**src/rtl/dmem_lsu_pkg.sv**
```systemverilog
// Shared types and constants for the data-memory load/store unit.
package dmem_lsu_pkg;

  typedef enum logic [2:0] {
    IDLE,
    WR,
    RD,
    RD_WAIT,
    ERR
  } lsu_state_t;

  localparam int unsigned DMEM_DEPTH = 16;
  localparam int unsigned DMEM_IDX_W = 5;
  localparam int unsigned IDX_LO     = 2;
  localparam int unsigned IDX_HI     = 5;

endpackage

```
**src/rtl/dmem_lsu_addr_chk.sv**
```systemverilog
// Combinational byte-address to word-index conversion with alignment/range check.
module dmem_lsu_addr_chk
  import dmem_lsu_pkg::*;
#(
  parameter int unsigned ADDR_W = 32
) (
  input  logic [ADDR_W-1:0]     addr,
  output logic [DMEM_IDX_W-1:0] idx,
  output logic                  err
);

  always_comb begin
    idx                   = '0;
    idx[IDX_HI-IDX_LO:0]  = addr[IDX_HI:IDX_LO];
    err                   = (|addr[IDX_LO-1:0]) | (|addr[ADDR_W-1:IDX_HI+1]);
  end

endmodule

```
**src/rtl/dmem_lsu.sv**
```systemverilog
// Load/store unit driving the 16x32 data memory with a registered read port.
// Optional address checking (misaligned / out-of-range -> error response): DMEM_LSU_ADDR_CHECK_EN.
module dmem_lsu
  import dmem_lsu_pkg::*;
#(
  parameter int unsigned ADDR_W = 32,
  parameter int unsigned DATA_W = 32,
  parameter int unsigned DEPTH  = 16
) (
  input  logic                  clk,
  input  logic                  rst,
  input  logic                  req_valid,
  output logic                  req_ready,
  input  logic                  req_we,
  input  logic [ADDR_W-1:0]     req_addr,
  input  logic [DATA_W-1:0]     req_wdata,
  output logic                  rsp_valid,
  output logic [DATA_W-1:0]     rsp_rdata,
  output logic                  rsp_err,
  output logic [DMEM_IDX_W-1:0] mem_wr_addr,
  output logic [DMEM_IDX_W-1:0] mem_rd_addr,
  output logic                  mem_reg_wr,
  output logic [DATA_W-1:0]     mem_wr_din,
  input  logic [DATA_W-1:0]     mem_rd_dat
);

  if (DEPTH != DMEM_DEPTH) begin : g_depth_chk
    $error("dmem_lsu: DEPTH must equal DMEM_DEPTH");
  end

  lsu_state_t            state;
  logic                  accept;
  logic [DMEM_IDX_W-1:0] req_idx;
  logic                  req_bad;

  assign req_ready = (state == IDLE) && !rst;
  assign accept    = req_valid && req_ready;

`ifdef DMEM_LSU_ADDR_CHECK_EN
  dmem_lsu_addr_chk #(
    .ADDR_W(ADDR_W)
  ) u_addr_chk (
    .addr(req_addr),
    .idx (req_idx),
    .err (req_bad)
  );
`else
  logic unused_addr_bits;

  always_comb begin
    req_idx                  = '0;
    req_idx[IDX_HI-IDX_LO:0] = req_addr[IDX_HI:IDX_LO];
  end
  assign req_bad          = 1'b0;
  assign unused_addr_bits = ^{req_addr[ADDR_W-1:IDX_HI+1], req_addr[IDX_LO-1:0]};
  assign rsp_err          = 1'b0;
`endif

  // The memory-port registers double as the latched request: they are loaded
  // at acceptance so the access appears in the cycle right after.
  always_ff @(posedge clk) begin
    if (rst) begin
      state       <= IDLE;
      rsp_valid   <= 1'b0;
      rsp_rdata   <= '0;
      mem_reg_wr  <= 1'b0;
      mem_rd_addr <= '0;
      mem_wr_addr <= '0;
      mem_wr_din  <= '0;
`ifdef DMEM_LSU_ADDR_CHECK_EN
      rsp_err     <= 1'b0;
`endif
    end else begin
      rsp_valid  <= 1'b0;
      mem_reg_wr <= 1'b0;
      case (state)
        IDLE: begin
          if (accept) begin
            if (req_bad) begin
              state <= ERR;
            end else if (req_we) begin
              state       <= WR;
              mem_reg_wr  <= 1'b1;
              mem_wr_addr <= req_idx;
              mem_wr_din  <= req_wdata;
            end else begin
              state       <= RD;
              mem_rd_addr <= req_idx;
            end
          end
        end
        WR: begin
          rsp_valid <= 1'b1;
          rsp_rdata <= '0;
`ifdef DMEM_LSU_ADDR_CHECK_EN
          rsp_err   <= 1'b0;
`endif
          state     <= IDLE;
        end
        RD: begin
          state <= RD_WAIT;
        end
        RD_WAIT: begin
          rsp_valid <= 1'b1;
          rsp_rdata <= mem_rd_dat;
`ifdef DMEM_LSU_ADDR_CHECK_EN
          rsp_err   <= 1'b0;
`endif
          state     <= IDLE;
        end
`ifdef DMEM_LSU_ADDR_CHECK_EN
        ERR: begin
          rsp_valid <= 1'b1;
          rsp_rdata <= '0;
          rsp_err   <= 1'b1;
          state     <= IDLE;
        end
`endif
        default: state <= IDLE;
      endcase
    end
  end

endmodule
```
**config.mk**
```make
export PLATFORM = ihp-sg13g2
export DESIGN_NAME = dmem_lsu
export DESIGN_NICKNAME = d
export VERILOG_FILES = /design/src/rtl/dmem_lsu_pkg.sv /design/src/rtl/dmem_lsu_addr_chk.sv /design/src/rtl/dmem_lsu.sv
export SDC_FILE = /design/constraint.sdc
export NUM_CORES = 1
export LEC_CHECK = 0
export ABC_AREA = 1
export ABC_CLOCK_PERIOD_IN_PS = 1300
export BUFFER_PORTS_ARGS = -buffer_cell sg13g2_buf_2
export CELL_PAD_IN_SITES_DETAIL_PLACEMENT = 0
export CELL_PAD_IN_SITES_GLOBAL_PLACEMENT = 1
export CORE_MARGIN = 25
export CORE_UTILIZATION = 35
export DETAILED_ROUTE_END_ITERATION = 8
export GPL_TIMING_DRIVEN = 1
export PLACE_DENSITY = 0.9
export RECOVER_POWER = 100
export SETUP_SLACK_MARGIN = 0.1
export SLEW_MARGIN = 20
export SYNTH_ARGS = -nofsm -noshare
export SYNTH_HDL_FRONTEND = slang
export SYNTH_SLANG_ARGS = --single-unit
```
**constraint.sdc**
```tcl
create_clock -name clk -period 1.3 [get_ports clk]
set_input_delay 0.26 -clock clk [delete_from_list [all_inputs] [get_ports clk]]
set_output_delay 0.26 -clock clk [all_outputs]
set_load 0.05 [all_outputs]
```
=== Yosys cells after proc, flatten, opt, wreduce, memory -nomap -nowiden ===
Index checks and enable logic that the tools add are counted.

* Equality and inequality tests: 4
* Mux-type cells: 6
* Bitwise operators: 3
* Reductions and logical operators: 9

{| class="wikitable"
|+ Operator list
! cell !! count
|-
| $pmux W32 S2 || 1
|-
| $eq A3 B2 Y1 const B || 2
|-
| $pmux W3 S2 || 1
|-
| $reduce_and A3 Y1 || 2
|-
| $eq A3 B1 Y1 const B || 1
|-
| $logic_not A3 Y1 || 1
|-
| $mux W3 || 1
|-
| $not A1 Y1 || 3
|-
| $reduce_or A3 Y1 || 1
|-
| $logic_and A1 B1 Y1 || 2
|-
| $mux W1 || 2
|-
| $mux W2 || 1
|-
| $ne A2 B2 Y1 const B || 1
|-
| $reduce_bool A2 Y1 || 1
|-
| $reduce_or A2 Y1 || 1
|-
| $logic_not A1 Y1 || 1
|}

* Flip-flop bits (word level): 77
* Output and inout port bits: 78

=== Longest topological paths before layout ===
Gate-level depths: netlist of the first run.

* Depth in word-level cells: 5
* Depth in mapped cells: 8

=== Worst setup path after synthesis of the first run ===
No wires, ideal clock.

* Path kind: input -> register
* Start point: in req_valid
* End point: reg mem_wr_din[10]
* Data arrival time: 0.819 ns
* Slack: 0.360 ns
* Stages on the path: 7
* Buffers on the path: 3
* Cells stage by stage: buf_1 nand4_1 buf_4 buf_4 nand2_1 nand2_1 nor2b_1

* Cells in the longest elaborated chain, start to end: 2

{| class="wikitable"
|+ RTL lines
! element !! line !! RTL
|-
| from (decl) || dmem_lsu.sv:12 || <nowiki>input logic req_valid,</nowiki>
|-
| $logic_and A1 B1 Y1 || dmem_lsu.sv:37 || <nowiki>assign accept = req_valid && req_ready;</nowiki>
|-
| $reduce_and A3 Y1 (no source line) || - ||
|-
| to (signal assigned) || dmem_lsu.sv:85 || <nowiki>mem_wr_din <= req_wdata;</nowiki>
|-
| to (decl) || dmem_lsu.sv:23 || <nowiki>output logic [DATA_W-1:0] mem_wr_din,</nowiki>
|}

No other way between the ends.
A chain may end at the register's enable or synchronous reset.

=== Final worst setup path of the first run ===
* Start point: reg state[0]
* End point: out req_ready

* Cells in the longest elaborated chain, start to end: 2

{| class="wikitable"
|+ RTL lines
! element !! line !! RTL
|-
| from (decl) || dmem_lsu.sv:31 || <nowiki>lsu_state_t state;</nowiki>
|-
| from (signal assigned) || dmem_lsu.sv:63 || <nowiki>state <= IDLE;</nowiki>
|-
| from (signal assigned) || dmem_lsu.sv:80 || <nowiki>state <= ERR;</nowiki>
|-
| from (signal assigned) || dmem_lsu.sv:82 || <nowiki>state <= WR;</nowiki>
|-
| $logic_not A3 Y1 || dmem_lsu.sv:36 || <nowiki>assign req_ready = (state == IDLE) && !rst;</nowiki>
|-
| $logic_and A1 B1 Y1 || dmem_lsu.sv:36 ||
|-
| to (decl) || dmem_lsu.sv:13 || <nowiki>output logic req_ready,</nowiki>
|}

No other way between the ends.

==> results of run 1 <==
## where the power goes
part           switching [W]  internal (W)  total, W
logic               0.000366      0.000176  0.000542
clock network       0.000621      0.000937   0.00156
registers          0.0000223       0.00326   0.00328
total                0.00101       0.00437   0.00538
## layout make-up
| type | instances | area (µm²) |
|---|---|---|
| clock buffers | 17 | 392 |
| multi-input cells | 231 | 2030 |
| fillers | 1204 | 9800 |
| inverters | 113 | 619 |
| flip-flops and latches | 76 | 3720 |
| tie cells | 79 | 573 |
| clock inverters | 4 | 21.8 |
| repair buffers | 203 | 1650 |
## critical path: stages, from the launching register on
cell,delay [ns]
dfrbpq_1,0.19
nor3_2,0.13
buf_8,0.11
buf_4,0.12
## state kept, by name, indices dropped and copies added, names as in the netlist
| name | count |
|---|---|
| rsp_rdata | 32 |
| mem_reg_wr | 1 |
| mem_rd_addr | 4 |
| rsp_valid | 1 |
| state | 2 |
| mem_wr_addr | 4 |
| mem_wr_din | 32 |
## logic make-up after synthesis
logic type | Yosys count
simple gates | 197
buf+inv | 148
flops | 76
compound gates | 34
other cells | 2
## timing repair
item	4_1_cts	5_1_grt
resized for setup	4	5
setup endpoints to repair	1	13
setup buffers	3	0
endpoints found under the hold margin	0	0
pin swaps	1	1
## stage by stage
step,utilization,power (W),hold WS [ns]
after global placement,0.461,0.00385,0.287
after CTS,0.486,0.00545,0.0768
after global routing,0.479,0.00559,0.0594
after floorplan,-,0.00367,0.348
after detailed placement,0.462,0.00386,0.289
final,0.479,0.00538,0.0954
## routing by layer
layer / share of wire / GRT usage / routed length (µm) / up-vias
Metal3: 0.44 / 0.0997 / 7210 / 60
Metal4: 0.020 / 0 / 329 / 2
Metal5: 0.00043 / 0 / 7 / -
Metal1: - / - / - / 1909
Metal2: 0.54 / 0.161 / 8860 / 1470
## worst max path at each step
| stage | end | slack [ns] | cells past startpoint |
|---|---|---|---|
| after floorplan | mem_wr_din[10]$_SDFFE_PP0P_ | 0.36 | 7 |
| after global placement | mem_wr_din[14]$_SDFFE_PP0P_ | 0.18 | 8 |
| after detailed placement | mem_wr_din[31]$_SDFFE_PP0P_ | 0.14 | 8 |
| after CTS | req_ready | 0.11 | 3 |
| after global routing | req_ready | 0.05 | 3 |
| final | req_ready | 0.15 | 3 |
## placed cells by master, fill, tap and decap left out
master,synthesis,routed
nor3_2,1,1
inv_1,111,115
buf_8,4,18
buf_1,26,123
o21ai_1,32,32
tiehi,1,76
a21oi_1,2,2
buf_2,1,77
buf_4,4,2
nand4_1,42,42
inv_2,2,2
dfrbpq_1,76,76
nand2_1,80,80
nand3_1,32,32
nor2b_1,41,41
tielo,1,3
nor2_1,1,1
==> impl_metrics.tcl, run 1 <==
set metrics [dict create \
    synth_top_area_share 0.553 \
    dpl.hpwl_um 13700 \
    synth.cell_area_mm2 0.00674 \
    cp-end-kind "output port" \
    die_h_um 189 \
    synth_cell_types 17 \
    p_per_area_mw_per_mm2 597 \
    period_share 0.887 \
    start_util 0.358 \
    ys_top_cells_by_area "dfrbpq_1 55%, inv_1 9.0%, nand2_1 8.6%, nand4_1 6.8%, nor2b_1 5.5%" \
    diodes 0 \
    maxSlewHeadroom 0.885 \
    synth.avg_cell_area_um2 14.7 \
    ff2ff_path_depth 7 \
    pin_count 178 \
    cts_root_buffer "buf_4" \
    crit_fanout 3 \
    rrSetupSlack_ns 0.19 \
    synth_xor_area_frac 0 \
    drive_above_1_share 0.138 \
    r2r_start "state[0]$_SDFFE_PP0P_" \
    final_nets 821 \
    crit_arrival_ns 0.89 \
    worstHoldStart "mem_rd_dat[28]" \
    setup_viol 0 \
    rows 36 \
    fp.dieW_um 189 \
    ir_drop_mv 10.6 \
    cap_violations 0 \
    place_area_mm2 0.00869 \
    syn_to_final_growth_pct 33.8 \
    track_usage 0.0636 \
    htree_levels 4 \
    hold_viol 0 \
    wl_per_cell_um 22.7 \
    synth_comb_area_leader "simple AND/OR/NAND/NOR gates" \
    worstSetupPathType "flip-flop to output port" \
    io_buffers 146 \
    fin_skew_ns 0.00343 \
    worst_slew_pin_slew_ns 0.288 \
    hold_path_class "primary input to flip-flop" \
    grt_max_degree 17 \
    setup_slack_ns 0.147 \
    startpoint_type "flip-flop" \
    grt_overflow_total 0 \
    cts_num_sinks 76 \
    status "finished, violations left" \
    synthTopCellsByCount "111 x inv_1, 80 x nand2_1, 76 x dfrbpq_1" \
    first_iter_violations 149 \
    violations "max-fanout violations" \
    antenna_found_initial 0 \
    rsz0062_at_grt "yes" \
    p_leak_nw 641 \
    period_minus_slack_ns 1.15 \
    num_vias 3441 \
    cts.clk_slew.worst_paths_ns 0.04 \
    ys_ff_latch 76 \
    die_area_mm2 0.0356 \
    cts_tree "built" \
    synth-simple-area-share 0.256 \
    crit_required_ns 1.04 \
    coreArea_mm2 0.0188 \
    synthMostInstantiatedCell "inv_1" \
    yosys_warnings 1 \
    fmax_mhz 867 \
    ys.flop_type "dfrbpq_1" \
    vias_per_cell 4.76 \
    ys_seq_area_frac 0.553 \
    holdPathEnd "rsp_rdata[28]$_SDFFE_PP0P_" \
    cts_hold_buf 0 \
    dp_slack_ns 0.144 \
    min_path_cells 3 \
    synth_top_cell_by_area "dfrbpq_1" \
    grt_pass1_vias 3584 \
    wl_um 16400 \
    tns_ns 0 \
    max-clock-path-buffers 2 \
    reg2reg_to "mem_wr_din[5]$_SDFFE_PP0P_" \
    nWellTaps 0 \
    grt_pass1_wl_um 25100 \
    cp-startpoint "state[0]$_SDFFE_PP0P_" \
    clk_latency_ns 0.34 \
    synthMuxAreaShare 0 \
    synth_compound_area_frac 0.0458 \
    drv_fanout 1 \
    fin_cells 723 \
    fin_area_mm2 0.00901 \
    drc_errors 0 \
    dr.pass1.iters 4 \
    ant_nets 0 \
    synth_cells 457 \
    gp_congestion 0.599 \
    slew_violations 0 \
    cts_buffers 17 \
    dp_cells 699 \
]
(Power assumes the default switching activity.)
==> run 2: changes to the inputs <==
Settings changed: ABC_CLOCK_PERIOD_IN_PS 1300 to 1400.
Clock period 1.3 ns to 1.4 ns, I/O delays scaled along.
==> run 2 against run 1 <==
Against the previous run: the run still ends with max-fanout violations unresolved; critical path type is now flip-flop to flip-flop; setup slack improved by 0.030 ns; clock skew shrank 0.00058 ns; critical endpoint is now mem_wr_din[7]$_SDFFE_PP0P_; clock power decreased by 8%; register-to-register slack is essentially flat; first-iteration DRC count down 11%; die area unchanged; sequential share of layout area hardly changed; wire length shrank 3.6%.
==> impl_metrics.tcl, run 2 (synthesis results as in run 1) <==
set metrics [dict create \
    fin_area_mm2 0.00902 \
    place_area_mm2 0.00867 \
    min_path_cells 3 \
    ff2ff_path_depth 9 \
    holdWs_ns 0.125 \
    cts_tree "built" \
    slew_violations 0 \
    holdPathEnd "rsp_rdata[28]$_SDFFE_PP0P_" \
    antenna_found_initial 0 \
    clk_latency_ns 0.33 \
    fin_skew_ns 0.00286 \
    final_nets 822 \
    largestRegisters "mem_wr_din (32), rsp_rdata (32)" \
    max-clock-path-buffers 2 \
    gp_congestion 0.604 \
    drc_errors 0 \
    final_cell_mix "127 x buf_1, 115 x inv_1, 80 x nand2_1" \
    die_h_um 189 \
    wl_um 15800 \
    period_minus_slack_ns 1.22 \
    setup_viol 0 \
    io_buffers 146 \
    rsz0062_at_grt "no" \
    hold_path_class "primary input to flip-flop" \
    violations "max-fanout violations" \
    cts.clk_slew.worst_paths_ns 0.03 \
    grt_max_degree 17 \
    wl_per_cell_um 21.8 \
    maxSlewHeadroom 0.857 \
    hold_viol 0 \
    first_iter_violations 133 \
    nWellTaps 0 \
    drive_above_1_share 0.135 \
    fillerInstances 1188 \
    p_leak_nw 642 \
    fp.dieW_um 189 \
    final_common_cell "buf_1" \
    track_usage 0.0596 \
    crit_arrival_ns 1.44 \
    cts_buffers 17 \
    ir_drop_mv 6.23 \
    p_per_area_mw_per_mm2 553 \
    rows 36 \
    crit_required_ns 1.62 \
    num_vias 3368 \
    start_util 0.358 \
    tns_ns 0 \
    cts_root_buffer "buf_4" \
    grt_pass1_vias 3386 \
    cp-end-kind "flip-flop" \
    die_area_mm2 0.0356 \
    startpoint_type "flip-flop" \
    cts_num_sinks 76 \
    pin_count 178 \
    vias_per_cell 4.65 \
    grt_pass1_wl_um 23700 \
    cap_violations 0 \
    period_share 0.873 \
    worstHoldStart "mem_rd_dat[28]" \
    diodes 0 \
    fmax_mhz 818 \
    drv_fanout 1 \
    htree_levels 4 \
    cts_hold_buf 0 \
    grt_overflow_total 0 \
    status "finished, violations left" \
    worst_slew_pin_slew_ns 0.359 \
    dr.pass1.iters 4 \
    worstSetupPathType "flip-flop to flip-flop" \
    reg2reg_to "mem_wr_din[7]$_SDFFE_PP0P_" \
    coreArea_mm2 0.0188 \
    r2r_start "state[0]$_SDFFE_PP0P_" \
    crit_fanout 6 \
    p_total_w 0.00499 \
    rrSetupSlack_ns 0.18 \
    dp_slack_ns 0.178 \
    ant_nets 0 \
    dpl.hpwl_um 13100 \
    setup_slack_ns 0.177 \
    syn_to_final_growth_pct 33.9 \
]
==> run 2: layout make-up <==
cell class,instances,area (µm²),area share
clock buffer,17,392,0.0434
clock inverter,4,21.8,0.00241
inverter,113,619,0.0686
multi-input combinational,231,2030,0.225
sequential,76,3720,0.413
tie,79,573,0.0635
timing repair buffer,204,1660,0.184
==> run 2: how the worst max path moves through the flow <==
stage | start | end | slack [ns] | depth (start not counted)
after global placement | rst | mem_wr_din[29]$_SDFFE_PP0P_ | 0.19 | 8
after detailed placement | rst | mem_wr_din[23]$_SDFFE_PP0P_ | 0.18 | 8
after global routing | state[0]$_SDFFE_PP0P_ | mem_wr_din[10]$_SDFFE_PP0P_ | 0.07 | 9
final | state[0]$_SDFFE_PP0P_ | mem_wr_din[7]$_SDFFE_PP0P_ | 0.18 | 9
after CTS | state[1]$_SDFFE_PP0P_ | req_ready | 0.13 | 3
after floorplan | req_valid | mem_wr_din[10]$_SDFFE_PP0P_ | 0.44 | 7
==> run 2: timing repair <==
action                     CTS  global route
gates resized for setup      1             3
setup buffers                4             3
setup endpoints to repair    1            13
pin swaps                    1             1
==> run 2: worst max-delay path, stage by stage, from the launching register on <==
cell	delay (ns)
dfrbpq_1	0.19
nor3_2	0.15
buf_1	0.10
buf_1	0.06
buf_1	0.06
buf_1	0.13
buf_8	0.11
buf_1	0.11
nand4_1	0.11
nor2b_1	0.09
==> run 2: per-stage QoR <==
stage | utilization | std cells
6_report | 0.480 | 724
4_1_cts | 0.485 | 721
3_3_place_gp | 0.461 | 696
2_1_floorplan | - | 534
5_1_grt | 0.480 | 724
3_5_place_dp | 0.461 | 696
==> run 2: where the power goes <==
| part | internal [W] | switching [W] |
|---|---|---|
| logic | 0.000167 | 0.000337 |
| registers | 0.00303 | 0.0000198 |
| clock network | 0.000868 | 0.000569 |
==> run 2: routing by layer <==
metal | GRT usage | wire length [µm] | up-vias
Metal3 | 0.0961 | 7140 | 18
Metal5 | 0 | 0 | -
Metal1 | - | - | 1915
Metal4 | 0 | 58 | 0
Metal2 | 0.148 | 8620 | 1435
==> run 3: changes to the inputs <==
Settings changed: RECOVER_POWER 100 to 25.
==> run 3 against run 2 <==
Against the previous run: the run still ends with max-fanout violations unresolved; cell area is 0.92% higher; via count shrank 0.36%; register-to-register slack barely moved; non-clock buffer count stayed put; clock-buffer cell count stayed put; core utilization up 0.44 points; combinational power is 2% higher; global-route usage unchanged; hold slack got worse by 0.00071 ns; cell count unchanged; setup slack gained 0.011 ns; die area stayed put; critical endpoint is now rsp_rdata[22]$_SDFFE_PP0P_.
==> impl_metrics.tcl, run 3 (synthesis results as in run 1) <==
set metrics [dict create \
    grt_overflow_total 0 \
    worstSetupPathType "flip-flop to flip-flop" \
    period_share 0.866 \
    seqPwrFrac 0.609 \
    crit_arrival_ns 1.41 \
    maxSlewHeadroom 0.859 \
    gp_congestion 0.604 \
    grt_pass1_vias 3386 \
    die_area_mm2 0.0356 \
    cts_buffers 17 \
    wl_per_cell_um 21.9 \
    p_per_area_mw_per_mm2 549 \
    fmax_mhz 825 \
    final_core_util 0.484 \
    status "finished, violations left" \
    drive_above_1_share 0.199 \
    diodes 0 \
    setup_viol 0 \
    drv_fanout 1 \
    clk_latency_ns 0.33 \
    htree_levels 4 \
    crit_required_ns 1.60 \
    die_h_um 189 \
    p_sw_w 0.000928 \
    cts_root_buffer "buf_4" \
    p_leak_nw 644 \
    hold_path_class "primary input to flip-flop" \
    startpoint_type "flip-flop" \
    pwr-share-comb 0.103 \
    fin_area_mm2 0.00911 \
    num_vias 3356 \
    period_minus_slack_ns 1.21 \
    wl_um 15900 \
    final_nets 822 \
    critical-path-max-stage-delay_ns 0.19 \
    cts_tree "built" \
    p_int_w 0.00407 \
    pin_count 178 \
    fp.dieW_um 189 \
    grt_util_metal4 0 \
    cts_hold_buf 0 \
    start_util 0.358 \
    rows 36 \
    dpl.hpwl_um 13100 \
    io_buffers 146 \
    hold_viol 0 \
    grt.metal2_usage 0.148 \
    clockPowerShare 0.288 \
    tns_ns 0 \
    drc_errors 0 \
    swShare 0.186 \
    grt_max_degree 17 \
    cp-end-kind "flip-flop" \
    dr.pass1.iters 4 \
    rsz0062_at_grt "no" \
    nWellTaps 0 \
    antenna_found_initial 0 \
    crit_fanout 8 \
    fillerInstances 1159 \
    final_common_cell "buf_2" \
    coreArea_mm2 0.0188 \
    largestRegisters "mem_wr_din (32), rsp_rdata (32)" \
    crit_path_frequent_cell "buf_1" \
    track_usage 0.0596 \
    place_area_mm2 0.00867 \
    path_cells "buf_1 -> buf_1 -> buf_1 -> buf_1 -> nand3_1 -> o21ai_1" \
    grt_pass1_wl_um 23700 \
    rrSetupSlack_ns 0.19 \
    slew_violations 0 \
    cap_violations 0 \
    syn_to_final_growth_pct 35.1 \
    cts.clk_slew.worst_paths_ns 0.03 \
    worst_slew_pin_slew_ns 0.355 \
    top_usage_layer "Metal2" \
    cts_num_sinks 76 \
    ir_drop_mv 6.43 \
    ant_nets 0 \
    vias_per_cell 4.64 \
    first_iter_violations 140 \
    violations "max-fanout violations" \
    max-clock-path-buffers 2 \
    crit_slowest_cell "dfrbpq_2" \
    fin_skew_ns 0.00298 \
    use_metal3 0.0961 \
    final_cell_mix "119 x buf_2, 115 x inv_1, 81 x buf_1" \
]
## run 3: changes by cell type in the layout (fill, tap and decap cells not counted)
cell,before,now
buf_1,127,81
buf_2,73,119
## run 3: worst max-delay path, delay by kind of cell (launching register included)
kind / cells / cell delay, ns
AO/OA/AOI/OAI: 1 / 0.06
buffers and inverters: 4 / 0.71
flip-flops: 1 / 0.19
AND/OR/NAND/NOR: 1 / 0.12
## run 3: stage by stage
stage	setup slack (ns)	hold slack, ns	cells	total power [W]
finish	0.188	0.124	724	0.00500
global route	0.0890	0.102	724	0.00518
CTS	0.131	0.108	721	0.00505
detailed placement	0.178	0.289	696	0.00359
global placement	0.189	0.287	696	0.00358
floorplan	0.440	0.348	534	0.00341
## run 3: worst paths after layout
check                             start                         end  cells after the start
max reg2reg       state[1]$_SDFFE_PP0P_  rsp_rdata[22]$_SDFFE_PP0P_                      6
min                      mem_rd_dat[28]  rsp_rdata[28]$_SDFFE_PP0P_                      3
min reg2reg  rsp_rdata[28]$_SDFFE_PP0P_  rsp_rdata[28]$_SDFFE_PP0P_                      2
max               state[1]$_SDFFE_PP0P_  rsp_rdata[22]$_SDFFE_PP0P_                      6
## run 3: routing by layer
layer   part of all wire  vias to the layer above  routed length [µm]
Metal5                 0                        -                   0
Metal4            0.0040                        0                  64
Metal3              0.45                       22                7130
Metal2              0.55                     1417                8660
Metal1                 -                     1917                   -
## run 3: timing repair
| action | in CTS | in global routing |
|---|---|---|
| endpoints found under the setup margin | 1 | 13 |
| endpoints found under the hold margin | 0 | 0 |
| setup buffers | 4 | 3 |
| resized for setup | 1 | 3 |
| pin swaps | 1 | 1 |
## run 3: area by class of cell
cell class	instances	area (µm²)	area share
clock inverters	4	21.8	0.00239
inverters	113	619	0.0679
flip-flops and latches	76	3720	0.409
repair buffers	204	1740	0.191
tie cells	79	573	0.0630
multi-input cells	231	2030	0.223
clock buffers	17	392	0.0430
## run 3: power by group through the flow
stage / logic, W / registers, W / clock network [W]
floorplan: 0.000223 / 0.00319 / 0
global placement: 0.000501 / 0.00308 / 0
detailed placement: 0.000506 / 0.00308 / 0
CTS: 0.000512 / 0.00305 / 0.00149
global route: 0.000566 / 0.00305 / 0.00157
finish: 0.000514 / 0.00305 / 0.00144
